$ cat src/rtl/calculator_pkg.sv
// Shared types for the calculator datapath and its command sequencer front end.
package calculator_pkg;

    typedef enum logic [1:0] {
        OP_ADD = 2'd0,
        OP_SUB = 2'd1,
        OP_AND = 2'd2,
        OP_OR  = 2'd3
    } te_operation;

    typedef enum logic [1:0] {
        STATUS_OK        = 2'd0,
        STATUS_OVERFLOW  = 2'd1,
        STATUS_UNDERFLOW = 2'd2
    } te_out_status;

    typedef enum logic [1:0] {
        IDLE = 2'd0,
        WAIT = 2'd1,
        RESP = 2'd2
    } te_seq_state;

    localparam int OP_W = $bits(te_operation);

    // Width of one packed {a, b, op} command word.
    function automatic int cmd_width(input int bit_width);
        return 2 * bit_width + OP_W;
    endfunction

endpackage

$ cat src/rtl/calc_cmd_fifo.sv
// Circular command buffer; reset clears pointers and count, storage is left as-is.
module calc_cmd_fifo #(
    parameter int WIDTH = 18,
    parameter int DEPTH = 4
) (
    input  logic                     clk,
    input  logic                     reset,
    input  logic                     push,
    input  logic [WIDTH-1:0]         push_data,
    input  logic                     pop,
    output logic [WIDTH-1:0]         head,
    output logic                     full,
    output logic                     empty,
    output logic [$clog2(DEPTH):0]   count
);

    localparam int PTR_W = $clog2(DEPTH);
    localparam int CNT_W = PTR_W + 1;

    logic [WIDTH-1:0] mem [DEPTH];
    logic [PTR_W-1:0] wr_ptr;
    logic [PTR_W-1:0] rd_ptr;
    logic             do_push;
    logic             do_pop;

    assign full    = (count == CNT_W'(DEPTH));
    assign empty   = (count == '0);
    assign do_push = push && !full;
    assign do_pop  = pop && !empty;
    assign head    = mem[rd_ptr];

    always_ff @(posedge clk) begin
        if (do_push) begin
            mem[wr_ptr] <= push_data;
        end
    end

    // DEPTH is a power of two, so the pointers wrap naturally.
    always_ff @(posedge clk or posedge reset) begin
        if (reset) begin
            wr_ptr <= '0;
            rd_ptr <= '0;
            count  <= '0;
        end else begin
            if (do_push) begin
                wr_ptr <= wr_ptr + PTR_W'(1);
            end
            if (do_pop) begin
                rd_ptr <= rd_ptr + PTR_W'(1);
            end
            case ({do_push, do_pop})
                2'b10:   count <= count + CNT_W'(1);
                2'b01:   count <= count - CNT_W'(1);
                default: count <= count;
            endcase
        end
    end

endmodule

$ cat src/rtl/calc_cmd_sequencer.sv
// Buffers calculator commands, issues them one at a time, holds operands for the
// calculator latency and returns captured result/status in acceptance order.
module calc_cmd_sequencer
    import calculator_pkg::*;
#(
    parameter int BIT_WIDTH    = 8,
    parameter int FIFO_DEPTH   = 4,
    parameter int CALC_LATENCY = 0
) (
    input  logic                 clk,
    input  logic                 reset,
    input  logic                 cmd_valid,
    output logic                 cmd_ready,
    input  logic [BIT_WIDTH-1:0] cmd_a,
    input  logic [BIT_WIDTH-1:0] cmd_b,
    input  te_operation          cmd_op,
    output logic [BIT_WIDTH-1:0] calc_a,
    output logic [BIT_WIDTH-1:0] calc_b,
    output te_operation          calc_operation,
    input  logic [BIT_WIDTH-1:0] calc_result,
    input  te_out_status         calc_status,
    output logic                 rsp_valid,
    input  logic                 rsp_ready,
    output logic [BIT_WIDTH-1:0] rsp_result,
    output te_out_status         rsp_status,
    output logic                 busy
);

    localparam int CMD_W = cmd_width(BIT_WIDTH);
    localparam int CNT_W = (CALC_LATENCY < 2) ? 1 : $clog2(CALC_LATENCY + 1);

    logic [CMD_W-1:0]              push_data;
    logic [CMD_W-1:0]              head;
    logic                          fifo_full;
    logic                          fifo_empty;
    logic [$clog2(FIFO_DEPTH):0]   fifo_count;
    logic                          push;
    logic                          pop;
    te_seq_state                   state;
    logic [CNT_W-1:0]              counter;

    // Ready follows the registered full flag only, so a same-cycle pop never frees a slot.
    assign cmd_ready = !fifo_full && !reset;
    assign push      = cmd_valid && cmd_ready;
    assign push_data = {cmd_a, cmd_b, cmd_op};
    assign pop       = (state == IDLE) && !fifo_empty;
    assign busy      = (state != IDLE) || (fifo_count != '0);

    calc_cmd_fifo #(
        .WIDTH (CMD_W),
        .DEPTH (FIFO_DEPTH)
    ) u_fifo (
        .clk       (clk),
        .reset     (reset),
        .push      (push),
        .push_data (push_data),
        .pop       (pop),
        .head      (head),
        .full      (fifo_full),
        .empty     (fifo_empty),
        .count     (fifo_count)
    );

    always_ff @(posedge clk or posedge reset) begin
        if (reset) begin
            state          <= IDLE;
            counter        <= '0;
            calc_a         <= '0;
            calc_b         <= '0;
            calc_operation <= te_operation'('0);
            rsp_valid      <= 1'b0;
            rsp_result     <= '0;
            rsp_status     <= te_out_status'('0);
        end else begin
            case (state)
                IDLE: begin
                    if (!fifo_empty) begin
                        calc_a         <= head[CMD_W-1 -: BIT_WIDTH];
                        calc_b         <= head[OP_W +: BIT_WIDTH];
                        calc_operation <= te_operation'(head[OP_W-1:0]);
                        counter        <= CNT_W'(CALC_LATENCY);
                        state          <= WAIT;
                    end
                end
                WAIT: begin
                    if (counter != '0) begin
                        counter <= counter - CNT_W'(1);
                    end else begin
                        rsp_result <= calc_result;
                        rsp_status <= calc_status;
                        rsp_valid  <= 1'b1;
                        state      <= RESP;
                    end
                end
                RESP: begin
                    if (rsp_ready) begin
                        rsp_valid <= 1'b0;
                        state     <= IDLE;
                    end
                end
                default: begin
                    rsp_valid <= 1'b0;
                    state     <= IDLE;
                end
            endcase
        end
    end

endmodule

$ cat config.mk
export PLATFORM = asap7
export DESIGN_NAME = calc_cmd_sequencer
export DESIGN_NICKNAME = d
export VERILOG_FILES = /design/src/rtl/calculator_pkg.sv /design/src/rtl/calc_cmd_fifo.sv /design/src/rtl/calc_cmd_sequencer.sv
export SDC_FILE = /design/constraint.sdc
export NUM_CORES = 1
export LEC_CHECK = 0
export CAP_MARGIN = 20
export CORE_MARGIN = 1
export CORE_UTILIZATION = 42
export CORNER = TC
export CTS_CLUSTER_DIAMETER = 20
export DETAILED_ROUTE_END_ITERATION = 10
export DONT_BUFFER_PORTS = 1
export GPL_TIMING_DRIVEN = 0
export PLACE_DENSITY = 0.68
export SKIP_CTS_REPAIR_TIMING = 1
export SLEW_MARGIN = 40
export SYNTH_ARGS = -nofsm -noshare
export SYNTH_HDL_FRONTEND = slang
export SYNTH_SLANG_ARGS = --single-unit
$ cat constraint.sdc
# times in ps, capacitances in fF
create_clock -name clk -period 255 [get_ports clk]
set_input_delay 25.5 -clock clk [delete_from_list [all_inputs] [get_ports clk]]
set_output_delay 25.5 -clock clk [all_outputs]
set_load 0.5 [all_outputs]
-- Word-level counts from Yosys, hierarchy flattened
Memories as Yosys holds them, arrays and structs flattened. A register that Yosys moved wholly into a read port is not among the register bits.
Cells that the tools add are included.
- muxes and demuxes: 13
- reduce and logical (&&, ||, !) cells: 20
- bitwise logic cells: 3
- equality and inequality tests: 8
- add/subtract/negate cells: 5
- operators by type and width (cell ; count):
    $mux W1 ; 6
    $mux W2 ; 3
    $ne A2 B2 Y1 const B ; 3
    $pmux W2 S3 ; 1
    $pmux W3 S2 ; 1
    $reduce_and A2 Y1 ; 3
    $reduce_and A3 Y1 ; 2
    $reduce_bool A2 Y1 ; 3
    $logic_and A1 B1 Y1 ; 5
    $add A2 B1 Y2 const B ; 2
    $eq A2 B1 Y1 const B ; 2
    $eq A2 B2 Y1 const B ; 2
    $add A3 B1 Y3 const B ; 1
    $eq A3 B3 Y1 const B ; 1
    $logic_not A1 Y1 ; 3
    $logic_not A3 Y1 ; 1
    $not A1 Y1 ; 3
    $pmux W1 S3 ; 1
    $reduce_bool A3 Y1 ; 1
    $sub A3 B1 Y3 const B ; 1
    $logic_not A2 Y1 ; 1
    $pmux W1 S2 ; 1
    $logic_or A1 B1 Y1 ; 1
    $sub A1 B1 Y1 const B ; 1
- bits in writable memories: 72
- input bits: 32
- memories kept: 1
- output and inout port bits: 31
- bits in registers: 21
- memories (name ; depth ; bits a word ; rd ports ; clocked after Yosys merged registers in ; write ports ; line ; RTL):
    u_fifo.mem ; 4 ; 18 ; 1 ; 1 ; 1 ; calc_cmd_fifo.sv:20 ; logic [WIDTH-1:0] mem [DEPTH];

-- Depth between registers and ports, before layout
Gate-level depths: netlist (run 1).
- depth in word-level cells: 7
- depth in mapped cells: 6
- mapped depth without buffers: 5

-- Cells and area by module
From an unflattened synthesis (run 1), not the netlist that was laid out.
- cells, all modules: 558
- area, all modules: 74.052 um2
- by module, submodules not included (module ; cells an instance ; instances ; sequential area each (um2) ; area each (um2)):
    calc_cmd_fifo ; 420 ; 1 ; 23.649 ; 53.552
    calc_cmd_sequencer ; 138 ; 1 ; 11.751 ; 20.499

-- Worst setup path before layout (run 1)
Ideal clock, no wire load.
- path kind: reg2reg
- from: register u_fifo.count[0]
- to: memory u_fifo.mem[0][8]
- library setup time: 19.5 ps
- clock period less this slack: 241.9 ps
- data arrival time: 222.4 ps
- stages on the path, launching flop included: 7
- buffers on the path: 2
- path slack: 13.1 ps
- cell sequence: DFFASRHQNx1 NAND2x1 OA211x2 BUFx6f AND2x4 BUFx6f AO21x1
- cells in the longest elaborated chain, start to end: 7
- ends and longest elaborated chain (element ; line ; RTL):
    start, declared ; calc_cmd_fifo.sv:14 ; output logic [$clog2(DEPTH):0] count
    start signal, assigned ; calc_cmd_fifo.sv:52 ; 2'b10: count <= count + CNT_W'(1);
    start signal, assigned ; calc_cmd_fifo.sv:53 ; 2'b01: count <= count - CNT_W'(1);
    start signal, assigned ; calc_cmd_fifo.sv:54 ; default: count <= count;
    $eq A3 B3 Y1 * ; calc_cmd_fifo.sv:26 ; assign full = (count == CNT_W'(DEPTH));
    $logic_not A1 Y1 * ; calc_cmd_fifo.sv:28, calc_cmd_sequencer.sv:43 ;
    $logic_and A1 B1 Y1 ; calc_cmd_sequencer.sv:43 ; assign cmd_ready = !fifo_full && !reset;
    $logic_and A1 B1 Y1 ; calc_cmd_sequencer.sv:44 ; assign push = cmd_valid && cmd_ready;
    $logic_and A1 B1 Y1 * ; calc_cmd_fifo.sv:28 ; assign do_push = push && !full;
    $mux W1 * ; calc_cmd_fifo.sv:33 ; if (do_push) begin
    $mux W1 (implied by the code) * ; calc_cmd_fifo.sv:34 ; mem[wr_ptr] <= push_data;
    end, declared ; calc_cmd_fifo.sv:20 ;
Every way passes the cells marked *; elsewhere a longest branch is shown, timed or not.

-- Worst setup path in the final report (run 1)
- from: register u_fifo.count[0]
- to: register u_fifo.rd_ptr[0]
- cells in the longest elaborated chain, start to end: 4
- ends and longest elaborated chain (element ; line ; RTL):
    $logic_not A3 Y1 * ; calc_cmd_fifo.sv:27 ; assign empty = (count == '0);
    $logic_not A1 Y1 * ; calc_cmd_fifo.sv:29, calc_cmd_sequencer.sv:46 ;
    $logic_and A1 B1 Y1 ; calc_cmd_sequencer.sv:46 ; assign pop = (state == IDLE) && !fifo_empty;
    $logic_and A1 B1 Y1 * ; calc_cmd_fifo.sv:29 ; assign do_pop = pop && !empty;
    end signal, assigned ; calc_cmd_fifo.sv:49 ; rd_ptr <= rd_ptr + PTR_W'(1);
    end, declared ; calc_cmd_fifo.sv:22 ; logic [PTR_W-1:0] rd_ptr;
Marked as above.
A chain may end at the register's enable or synchronous reset.

==> summary.md, run 1 <==
| Metric | Value |
|---|---|
| Pre-CTS setup slack | -20.6 ps |
| Fin crit period | 251 ps |
| CTS buffer count | 9 |
| Critical path class | flip-flop to flip-flop |
| Layout Skew | roughly 4.8 ps |
| Initial core utilization | 42.9% |
| Antenna diodes | 0 |
| Largest net degree at the start of global routing | a little over 40 |
| CTS H-tree depth | 3 |
| Clock Tree Buf Depth | 2 |
| WL/cell | 2.09 um |
| CTS tree | built |
| Max-Cap Viols | 0 |
| Pwr dens | 31,400 nW/um^2 |
| Final ANT Viol Nets | 0 |
| Detailed router's first-iteration violation count | around 120 |
| DR vias/cell | about 6.8 |
| Worst setup SP type | flip-flop |
| Netlist cell types | 28 |
| Hpwl dp | 1.09 mm |
| Final core utilization | between 50% and 60% |
| Worst Hold Class | primary input to flip-flop |
| Synth warn | 1 |
| Syn_area_per_cell | roughly 0.14 sq um |
| GRT Total Usage | roughly 8.4% |
| Vias in the first global route | between 4,000 and 5,000 |
| Cell area after synthesis | ~73 sq um |
| Critical path fanouts, max | 10 |
| Cells after synthesis | around 540 |
| DRC viols | 0 |
| Pins over their slew limit | 0 |
| Die X-Extent | about 15 um |
| Via Count | around 5,400 |
| Total core area | around 170 sq um |
| CP Launch Point | u_fifo.count[0] |
| Reg2reg start | u_fifo.count[0] |
| Max transition margin | roughly 45% |
| WP data required | between 300 and 400 ps |
| Final Hold Vio Count | 0 |
| P_leak | between 60 and 70 nW |
| #FFs+latches synth | between 100 and 150 |
| Hold Crit Start | cmd_b[3] |
| WP data arrival | between 300 and 400 ps |
| RSZ-0062 raised after global routing | true |
| First-pass GRT wire length | approximately 2.4 mm |
| Std cell rows | 48 |
| GP Congestion | about 0.56 |
| Final Setup Violations | 0 |
| Layout net count | between 700 and 800 |
| Root buf cell | BUFx4 |
| Worst setup margin | roughly 3.7 ps |
| Clock Sinks | between 100 and 150 |
| Reg2reg setup slack | ~3.7 ps |
| Die span in y | 15.2 um |
| Outcome | finished, final reports clean |
| Max Freq | between 3 and 4 GHz |
| Fraction of layout cells with a size suffix above 1 | between 30% and 40% |
| Layout area overhead | 19.8% |
| Post-synthesis sequential area ratio | 48.3% |
| Clock Pin Slew Worst Setup and Hold Paths | 32 ps |
| 1st-pass router iterations | 4 |
| Routed WL | between 1.5 and 2 mm |
| Max IR drop VDD | 0.00686 V |
| DIE AREA | around 230 sq um |
| Worst-margin pin slew | between 150 and 200 ps |
| Crit end category | flip-flop |
| Final worst-path cycle share | a little over nine tenths |
| Total congestion overflow | 0 |
| Setup_tns | 0 ps |
| Worst skew pair latency | approximately 68 ps |
| Ports | 63 |
| IO buf count | 0 |
==> report_power, final <==
part	leakage, nW	switching (mW)	internal, mW
Sequential	23.5	0.138	0.963
Combinational	40.8	0.650	0.724
Clock	2.17	0.178	0.105
==> layer usage <==
layer	vias to the layer above	share of wire, %	GRT usage, %	wire (um)
M3	330	49	16.4	814
M1	2057	-	-	-
M4	51	9.3	2.34	153
M6	0	0	0	0
M7	-	0	0	0
M2	2936	38	19.2	636
M5	0	2.8	2.98	47
==> logic make-up (layout without fill, tap and decap cells) <==
logic type / count (synthesis) / count (layout) / synth area share, %
compound gates: 190 / 190 / 26.8
xor+xnor: 6 / 6 / 1.33
flops: 110 / 110 / 48.3
other cells: 1 / 38 / 0.0597
buf+inv: 113 / 237 / 9.37
simple gates: 115 / 115 / 14.2
==> synthesized netlist by cell type (all sizes together) <==
master	instances	area share, %
AND2	7	0.99
AND3	37	4.4
AND4	1	0.14
AO21	85	11
AOI21	35	5.6
BUF	37	4.8
DFFASRHQN	38	20
DFFHQN	72	29
INV	76	4.6
NAND2	44	5.4
NAND3	1	0.22
NOR2	2	0.24
OA21	33	4.6
OA211	37	5.9
OR2	1	0.12
OR3	21	2.5
OR4	1	0.14
TIEHI	1	0.060
XNOR2	4	0.89
XOR2	2	0.44
==> placed cells by master (no fill, tap or decap) <==
master | netlist | final
OR2x2 | 1 | 1
OR4x1 | 1 | 1
AND3x2 | 0 | 1
DFFHQNx1 | 72 | 72
OA211x2 | 37 | 37
BUFx2 | 19 | 113
BUFx6f | 8 | 8
NAND3x1 | 1 | 1
NAND2x2 | 2 | 2
NOR2x1 | 2 | 2
DFFASRHQNx1 | 38 | 38
OA21x2 | 33 | 33
AO21x2 | 29 | 29
BUFx4 | 0 | 9
AO21x1 | 56 | 56
BUFx8 | 0 | 1
XNOR2x1 | 1 | 1
INVx5 | 0 | 1
XNOR2x2 | 3 | 3
BUFx10 | 0 | 1
AND4x1 | 1 | 1
NAND2x1 | 42 | 42
AND2x4 | 2 | 2
INVx3 | 1 | 2
INVx4 | 0 | 2
TIEHIx1 | 1 | 38
AND2x2 | 5 | 5
BUFx3 | 7 | 20
OR3x1 | 21 | 21
INVx1 | 75 | 75
XOR2x2 | 2 | 2
AOI21x1 | 35 | 35
AND3x1 | 37 | 36
BUFx4f | 3 | 4
CKINVDCx5p33 | 0 | 1
==> worst max-delay path, cell delays in order (launching register included) <==
cell and delay (ps):
DFFASRHQNx1 68, BUFx3 26, AND3x2 34, OR2x2 27
INVx1 15, BUFx3 31, XNOR2x2 33
==> registers in the layout, summed over array words and instances, names as in the netlist, 3 cells and up <==
name and cells:
calc_a 8, calc_b 8, rsp_result 8, u_fifo.count 3
u_fifo.mem 72
==> area by class of cell <==
type / instances / area (sq um)
well taps: 96 / 2.80
flip-flops and latches: 110 / 35.4
multi-input cells: 311 / 31.0
fillers: 901 / 82.9
clock buffers: 11 / 1.30
inverters: 76 / 3.35
plain buffers: 37 / 3.62
clock inverters: 5 / 0.671
tie cells: 38 / 1.66
repair buffers: 108 / 8.00
==> path summary, 6_finish.rpt <==
path,endpoint,cells past startpoint
setup / recovery,u_fifo.rd_ptr[0],6
hold / removal,u_fifo.mem[3][5],4
setup reg to reg,u_fifo.rd_ptr[0],6
hold reg to reg,u_fifo.mem[3][5],2
max in group asynchronous,calc_b[6],3
min in group asynchronous,rsp_valid,3
==> stage by stage <==
stage | power (mW) | area [sq um] | hold WS, ps | cells
floorplan | 2.22 | 74.9 | 30.9 | 572
global placement | 2.36 | 77.7 | 34.1 | 668
detailed placement | 2.38 | 77.7 | 34.2 | 668
CTS | 2.65 | 79.7 | -45.7 | 684
global route | 2.85 | 87.8 | 1.53 | 792
finish | 2.76 | 87.8 | 5.42 | 792
Power figures use the tool's default switching activity.
==> inputs of run 2 (changes only) <==
--- a/config.mk
+++ b/config.mk
@@ -13,6 +13,7 @@
 export DETAILED_ROUTE_END_ITERATION = 10
 export DONT_BUFFER_PORTS = 1
 export GPL_TIMING_DRIVEN = 0
+export HOLD_SLACK_MARGIN = 8.0
 export PLACE_DENSITY = 0.68
 export SKIP_CTS_REPAIR_TIMING = 1
 export SLEW_MARGIN = 40
==> constraint.sdc (replaced) <==
# times in ps, capacitances in fF
create_clock -name clk -period 255 [get_ports clk]
set_input_delay 51 -clock clk [delete_from_list [all_inputs] [get_ports clk]]
set_output_delay 51 -clock clk [all_outputs]
set_load 0.5 [all_outputs]
==> run 2 against run 1 <==
Effect of this change:
- the flow now finishes with violations (negative setup slack)
- register-to-register slack worse by 8 ps
- cell count fell by 3.7%
- non-clock buffer count is 29 lower
- first-iteration DRC count rose by 7.8%
- global-route usage about the same
- die area is the same
- critical endpoint is now u_fifo.wr_ptr[1]
- sequential power hardly changed
- clock power is 9.6% higher
- via count shrank 1.3%
- worst setup slack worse by 8.5 ps
- total power barely moved
- sequential share of layout area is 0.47 points higher
==> summary.md, run 2 (same netlist as run 1, synthesis figures left out) <==
| Metric | Value |
|---|---|
| R2r endpoint | u_fifo.wr_ptr[1] |
| GR peak layer | M2 |
| Worst skew pair latency | slightly below 70 ps |
| Pins over their slew limit | 0 |
| Seq pwr share | approximately 40% |
| Max transition margin | a little under half |
| Max-Cap Viols | 0 |
| Psw | around 0.95 mW |
| Final Hold Vio Count | 0 |
| Switch share | between 30% and 40% |
| Clock Power Share | between 10% and 20% |
| Outcome | complete, but fails checks |
| Fraction of layout cells with a size suffix above 1 | a little under two fifths |
| Final Instance Area | a little under 90 sq um |
| Pre-CTS setup slack | -28.0 ps |
| WP data arrival | between 300 and 400 ps |
| CTS H-tree depth | 3 |
| Setup_tns | -122 ps |
| Root buf cell | BUFx4 |
| CP max-delay cell | DFFASRHQNx1 |
| Post-Place Cell Area | approximately 80 sq um |
| Pwr dens | roughly 32,000 nW/um^2 |
| Reg2reg setup slack | -5 ps |
| Internal | approximately 1.8 mW |
| CP Launch Point | u_fifo.count[0] |
| Total core area | 171 sq um |
| First-pass GRT wire length | around 2.4 mm |
| Antenna diodes | 0 |
| Sequence of cells on the critical path | NAND2x1, OA211x2, BUFx6f, NAND2x2, BUFx6f, AND2x2 |
| RSZ-0062 raised after global routing | true |
| Fin crit period | 260 ps |
| Std cell rows | 48 |
| Final core utilization | ~51% |
| 1st-pass router iterations | 4 |
| Worst setup SP type | flip-flop |
| Commonest non-fill, non-tap cell in the layout | BUFx2 |
| Top reg by flops | u_fifo.mem |
| Layout net count | around 700 |
| Most frequent cells in the layout | BUFx2 (76), INVx1 (75), DFFHQNx1 (72) |
| Layout area overhead | 18.4% |
| Via Count | around 5,300 |
| WL/cell | ~2.1 um |
| Filler cells | approximately 870 |
| Ports | 63 |
| Largest net degree at the start of global routing | 41 |
| Hpwl dp | 1.08 mm |
| R2r worst-path depth | 6 |
| Layout Skew | ~5.4 ps |
| Logic pwr share | approximately half |
| Initial core utilization | 42.9% |
| Final worst-path cycle share | 102% |
| Worst Hold Class | primary input to async pin |
| Routed WL | 1.60 mm |
| Critical path fanouts, max | 6 |
| M3 Use GR | between 10% and 20% |
| DR vias/cell | 6.95 |
| Detailed router's first-iteration violation count | 125 |
| IO buf count | 0 |
| P_leak | between 60 and 70 nW |
| Clock Pin Slew Worst Setup and Hold Paths | roughly 32 ps |
| Die X-Extent | 15.2 um |
| Worst setup path end | u_fifo.wr_ptr[1] |
| GP Congestion | 0.567 |
| Violated checks | negative setup slack |
| Max incr delay on CP | between 70 and 80 ps |
| Worst-margin pin slew | 175 ps |
| Clock Sinks | 110 |
| CTS tree | built |
| Max Freq | 3.85 GHz |
| Final Setup Violations | 53 |
| CTS buffer count | 9 |
| M2 Use GR | between 10% and 20% |
| Clock Tree Buf Depth | 2 |
| Reg2reg start | u_fifo.count[0] |
| Critical path class | flip-flop to flip-flop |
| Crit end category | flip-flop |
| Final ANT Viol Nets | 0 |
| Worst setup margin | -4.82 ps |
| Cell mode on critical path | BUFx6f |
| DIE AREA | around 230 sq um |
| DRC viols | 0 |
| WP data required | just over 300 ps |
| Die span in y | 15.2 um |
| M4 usage | 2.85% |
| Total congestion overflow | 0 |
| Max FFs per register | 72 |
| Vias in the first global route | approximately 4,600 |
| Max IR drop VDD | just under 0.007 V |
| GRT Total Usage | under 10% |
[run 2: cell types whose count changed in the layout (fill, tap and decap cells not counted)]
cell          previous run  this run
BUFx8                    1         0
BUFx2                  113        76
INVx5                    1         2
BUFx6f                   8        13
BUFx12f                  0         4
BUFx3                   20        23
CKINVDCx5p33             1         0
BUFx24                   0         1
INVx3                    2         1
BUFx5                    0         1
INVx4                    2         1
BUFx4f                   4         1
[run 2: critical path, delay by kind of cell (launching register included)]
kind,cells,cell delay [ps]
simple gates,3,66
compound gates,1,44
flops,1,75
buf+inv,2,54
[run 2: per-layer routing]
| layer | routed length [um] | part of all wire, % |
|---|---|---|
| M2 | 604 | 38 |
| M3 | 763 | 48 |
| M4 | 170 | 11 |
| M5 | 55 | 3.4 |
| M6 | 0 | 0 |
| M7 | 0 | 0 |
[run 2: worst min-delay path by stage]
stage                   startpoint               to  cells past startpoint
floorplan                    reset        calc_a[0]                      1
global placement             reset  u_fifo.count[1]                      1
detailed placement           reset    rsp_result[0]                      1
CTS                          reset    rsp_status[0]                      1
global route        calc_result[1]    rsp_result[1]                      3
finish                       reset    rsp_status[0]                      2
[run 2: area by class of cell]
| cell class | instances | area (sq um) | share of cell area, % |
|---|---|---|---|
| inverter | 76 | 3.37 | 3.88 |
| tap | 96 | 2.80 | 3.22 |
| sequential | 110 | 35.4 | 40.8 |
| tie | 38 | 1.66 | 1.91 |
| clock buffer | 13 | 1.75 | 2.02 |
| buffer | 37 | 4.20 | 4.84 |
| timing repair buffer | 79 | 6.34 | 7.31 |
| clock inverter | 3 | 0.277 | 0.319 |
| multi-input combinational | 311 | 31.0 | 35.7 |
[run 2: power by group through the flow]
stage	registers, mW	logic [mW]	clock network, mW
final	1.10	1.35	0.309
after global routing	1.12	1.42	0.326
after CTS	1.11	1.25	0.312
after detailed placement	1.13	1.24	0
after global placement	1.13	1.23	0
after floorplan	1.12	1.10	0
[run 2: per-stage QoR]
stage          power (mW)  std cells  hold slack, ps
2_1_floorplan        2.22        572            49.9
3_3_place_gp         2.36        668            55.1
3_5_place_dp         2.37        668            55.9
4_1_cts              2.67        684           -24.0
5_1_grt              2.86        763            10.8
6_report             2.76        763            16.3
==> inputs of run 3 (changes only) <==
--- a/config.mk
+++ b/config.mk
@@ -10,6 +10,7 @@
 export CORE_UTILIZATION = 42
 export CORNER = TC
 export CTS_CLUSTER_DIAMETER = 20
+export CTS_CLUSTER_SIZE = 20
 export DETAILED_ROUTE_END_ITERATION = 10
 export DONT_BUFFER_PORTS = 1
 export GPL_TIMING_DRIVEN = 0
@@ -19,4 +20,6 @@
 export SLEW_MARGIN = 40
 export SYNTH_ARGS = -nofsm -noshare
 export SYNTH_HDL_FRONTEND = slang
+export SYNTH_HIERARCHICAL = 1
+export SYNTH_MINIMUM_KEEP_SIZE = 0
 export SYNTH_SLANG_ARGS = --single-unit
==> run 3 against run 2 <==
Effect of this change:
- the flow finishes with violations (negative hold slack, negative setup slack)
- die area rose by 0.88%
- critical endpoint is now u_fifo/count[2]
- critical path depth rose by 1
- clock-buffer cell count rose by 2
==> summary.md, run 3 <==
| Metric | Value |
|---|---|
| Die X-Extent | between 15 and 20 um |
| Hold WS | -14.6 ps |
| Cell area after synthesis | 74.1 sq um |
| Pre-CTS setup slack | -73.0 ps |
| DIE AREA | around 230 sq um |
| Hpwl dp | 1.06 mm |
| Layout net count | about 710 |
| Max Freq | between 3 and 4 GHz |
| Layout area overhead | 20.7% |
| Total power | roughly 2.8 mW |
| Violated checks | negative hold slack, negative setup slack |
| CTS H-tree depth | 3 |
| DRC viols | 0 |
| IO buf count | 0 |
| Syn_area_per_cell | approximately 0.13 sq um |
| Antenna diodes | 0 |
| Ports | 63 |
| WP data required | ~320 ps |
| Worst setup SP type | flip-flop |
| Synth warn | 33 |
| Worst setup margin | -59.5 ps |
| Most frequent cells in the layout | AO21x1 (81), INVx1 (74), DFFHQNx1 (72) |
| Crit end category | flip-flop |
| Max FFs per register | 72 |
| 1st-pass router iterations | 3 |
| Largest cells by area after synthesis | DFFHQNx1 (28%), DFFASRHQNx1 (19%), AO21x1 (9.6%), OA21x2 (6.5%), NOR2x1 (5.0%) |
| First-pass GRT wire length | roughly 2.3 mm |
| WL/cell | about 2 um |
| P_leak | 75.3 nW |
| Routed WL | approximately 1.5 mm |
| Max transition margin | about three fifths |
| Netlist cell types | 25 |
| Total core area | approximately 170 sq um |
| Clock Sinks | 110 |
| DR vias/cell | between 6 and 7 |
| CTS buffer count | 9 |
| Std cell rows | 48 |
| Asr flop ratio synth | approximately a third |
| Outcome | complete, but fails checks |
| Via Count | about 5,100 |
| Top reg by flops | u_fifo/mem |
| Post-synthesis sequential area ratio | between 40% and 50% |
| Cells after synthesis | 558 |
| Detailed router's first-iteration violation count | approximately 130 |
| Worst Hold Class | primary input to flip-flop |
| Pins over their slew limit | 0 |
| Clock Tree Buf Depth | 2 |
| Worst skew pair latency | 67 ps |
| Pwr dens | between 30,000 and 40,000 nW/um^2 |
| Critical path fanouts, max | 12 |
| Final Setup Violations | 85 |
| Max IR drop VDD | 0.00724 V |
| GP Congestion | 0.554 |
| Total congestion overflow | 0 |
| Largest net degree at the start of global routing | 32 |
| Die span in y | roughly 15 um |
| Top post-synthesis cells by count | AO21x1 (81), INVx1 (77), DFFHQNx1 (72), OA21x2 (47), NOR2x1 (42) |
| #FFs+latches synth | 110 |
| M2 Use GR | approximately 18% |
| Final ANT Viol Nets | 0 |
| Layout Skew | approximately 4.7 ps |
| Fraction of layout cells with a size suffix above 1 | 35.7% |
| Count leader, synth | AO21x1 |
| Worst-margin pin slew | around 130 ps |
| M3 Use GR | between 10% and 20% |
| Root buf cell | BUFx4 |
| Cell taking the most area after synthesis | DFFHQNx1 |
| GRT Total Usage | a little under 8% |
| CTS tree | built |
| Max-Cap Viols | 0 |
| Final worst-path cycle share | 123% |
| Commonest non-fill, non-tap cell in the layout | AO21x1 |
| Critical path class | flip-flop to flip-flop |
| Vias in the first global route | between 4,000 and 5,000 |
| Fin crit period | about 310 ps |
| RSZ-0062 raised after global routing | true |
| WP data arrival | 380 ps |
| Initial core utilization | 43.2% |
| M4 usage | between 2 and 3% |
| Final Hold Vio Count | 6 |
| GR peak layer | M2 |
| Setup_tns | -3675 ps |
| Clock Pin Slew Worst Setup and Hold Paths | 29 ps |
| Most used DFF post-synth | DFFHQNx1 |
| Top-area cell type share of the netlist area | 28.4% |
==> run 3: changes by cell type after synthesis, sizes merged, moves of 3 or more <==
cell   delta
AND2      -3
OA21     +14
AOI21    -35
NOR2     +41
OR3      +11
OA211    -12
AO21      +7
==> run 3: final timing paths <==
path	cells past startpoint	from	to	slack, ps
max	7	u_fifo/count[1]	u_fifo/count[2]	-59
min	1	cmd_a[3]	u_fifo/mem[0][13]	-15
max reg2reg	7	u_fifo/count[1]	u_fifo/count[2]	-59
min reg2reg	2	u_fifo/mem[1][16]	u_fifo/mem[1][16]	64
max in group asynchronous	3	reset	calc_a[1]	192
min in group asynchronous	4	reset	u_fifo/wr_ptr[1]	19
==> run 3: through the flow <==
step | cell area, sq um | cells | util, %
after floorplan | 77.3 | 594 | -
after global placement | 80.1 | 690 | 46.7
after detailed placement | 80.1 | 690 | 46.7
after CTS | 81.6 | 706 | 47.6
after global routing | 89.3 | 783 | 52.1
final | 89.3 | 783 | 52.1
==> run 3: cell families after synthesis <==
logic type	synth area share, %
and+or+nand+nor	19.3
AOI/OAI and AO/OA	21.7
xor gates and xnor gates	1.30
buffers and inverters	9.77
other	0.118
DFF	47.8
==> run 3: where the power goes <==
group          switching, mW  internal, mW  total, mW
clock                  0.156        0.0997      0.256
combinational          0.663         0.804       1.47
sequential             0.142         0.957       1.10
total                  0.961          1.86       2.82
==> run 3: routing by layer <==
| metal | routed length [um] | share of wire, % |
|---|---|---|
| M5 | 32 | 2.1 |
| M3 | 754 | 49 |
| M2 | 580 | 38 |
| M6 | 0 | 0 |
| M7 | 0 | 0 |
| M4 | 167 | 11 |
==> run 3: critical path, stage by stage (launching register included) <==
cell and delay [ps]:
DFFASRHQNx1 73, BUFx3 28, AND3x1 43, NOR2x2 28
BUFx12f 27, OR3x1 41, OR3x1 33, OA211x2 36
==> run 3: area by class of cell <==
| cell class | count | area (sq um) |
|---|---|---|
| flip-flops and latches | 110 | 35.4 |
| tie cells | 38 | 1.66 |
| multi-input cells | 331 | 32.1 |
| clock inverters | 1 | 0.0729 |
| plain buffers | 38 | 5.61 |
| repair buffers | 77 | 6.81 |
| clock buffers | 15 | 1.47 |
| well taps | 96 | 2.80 |
| fillers | 874 | 82.1 |
| inverters | 77 | 3.43 |
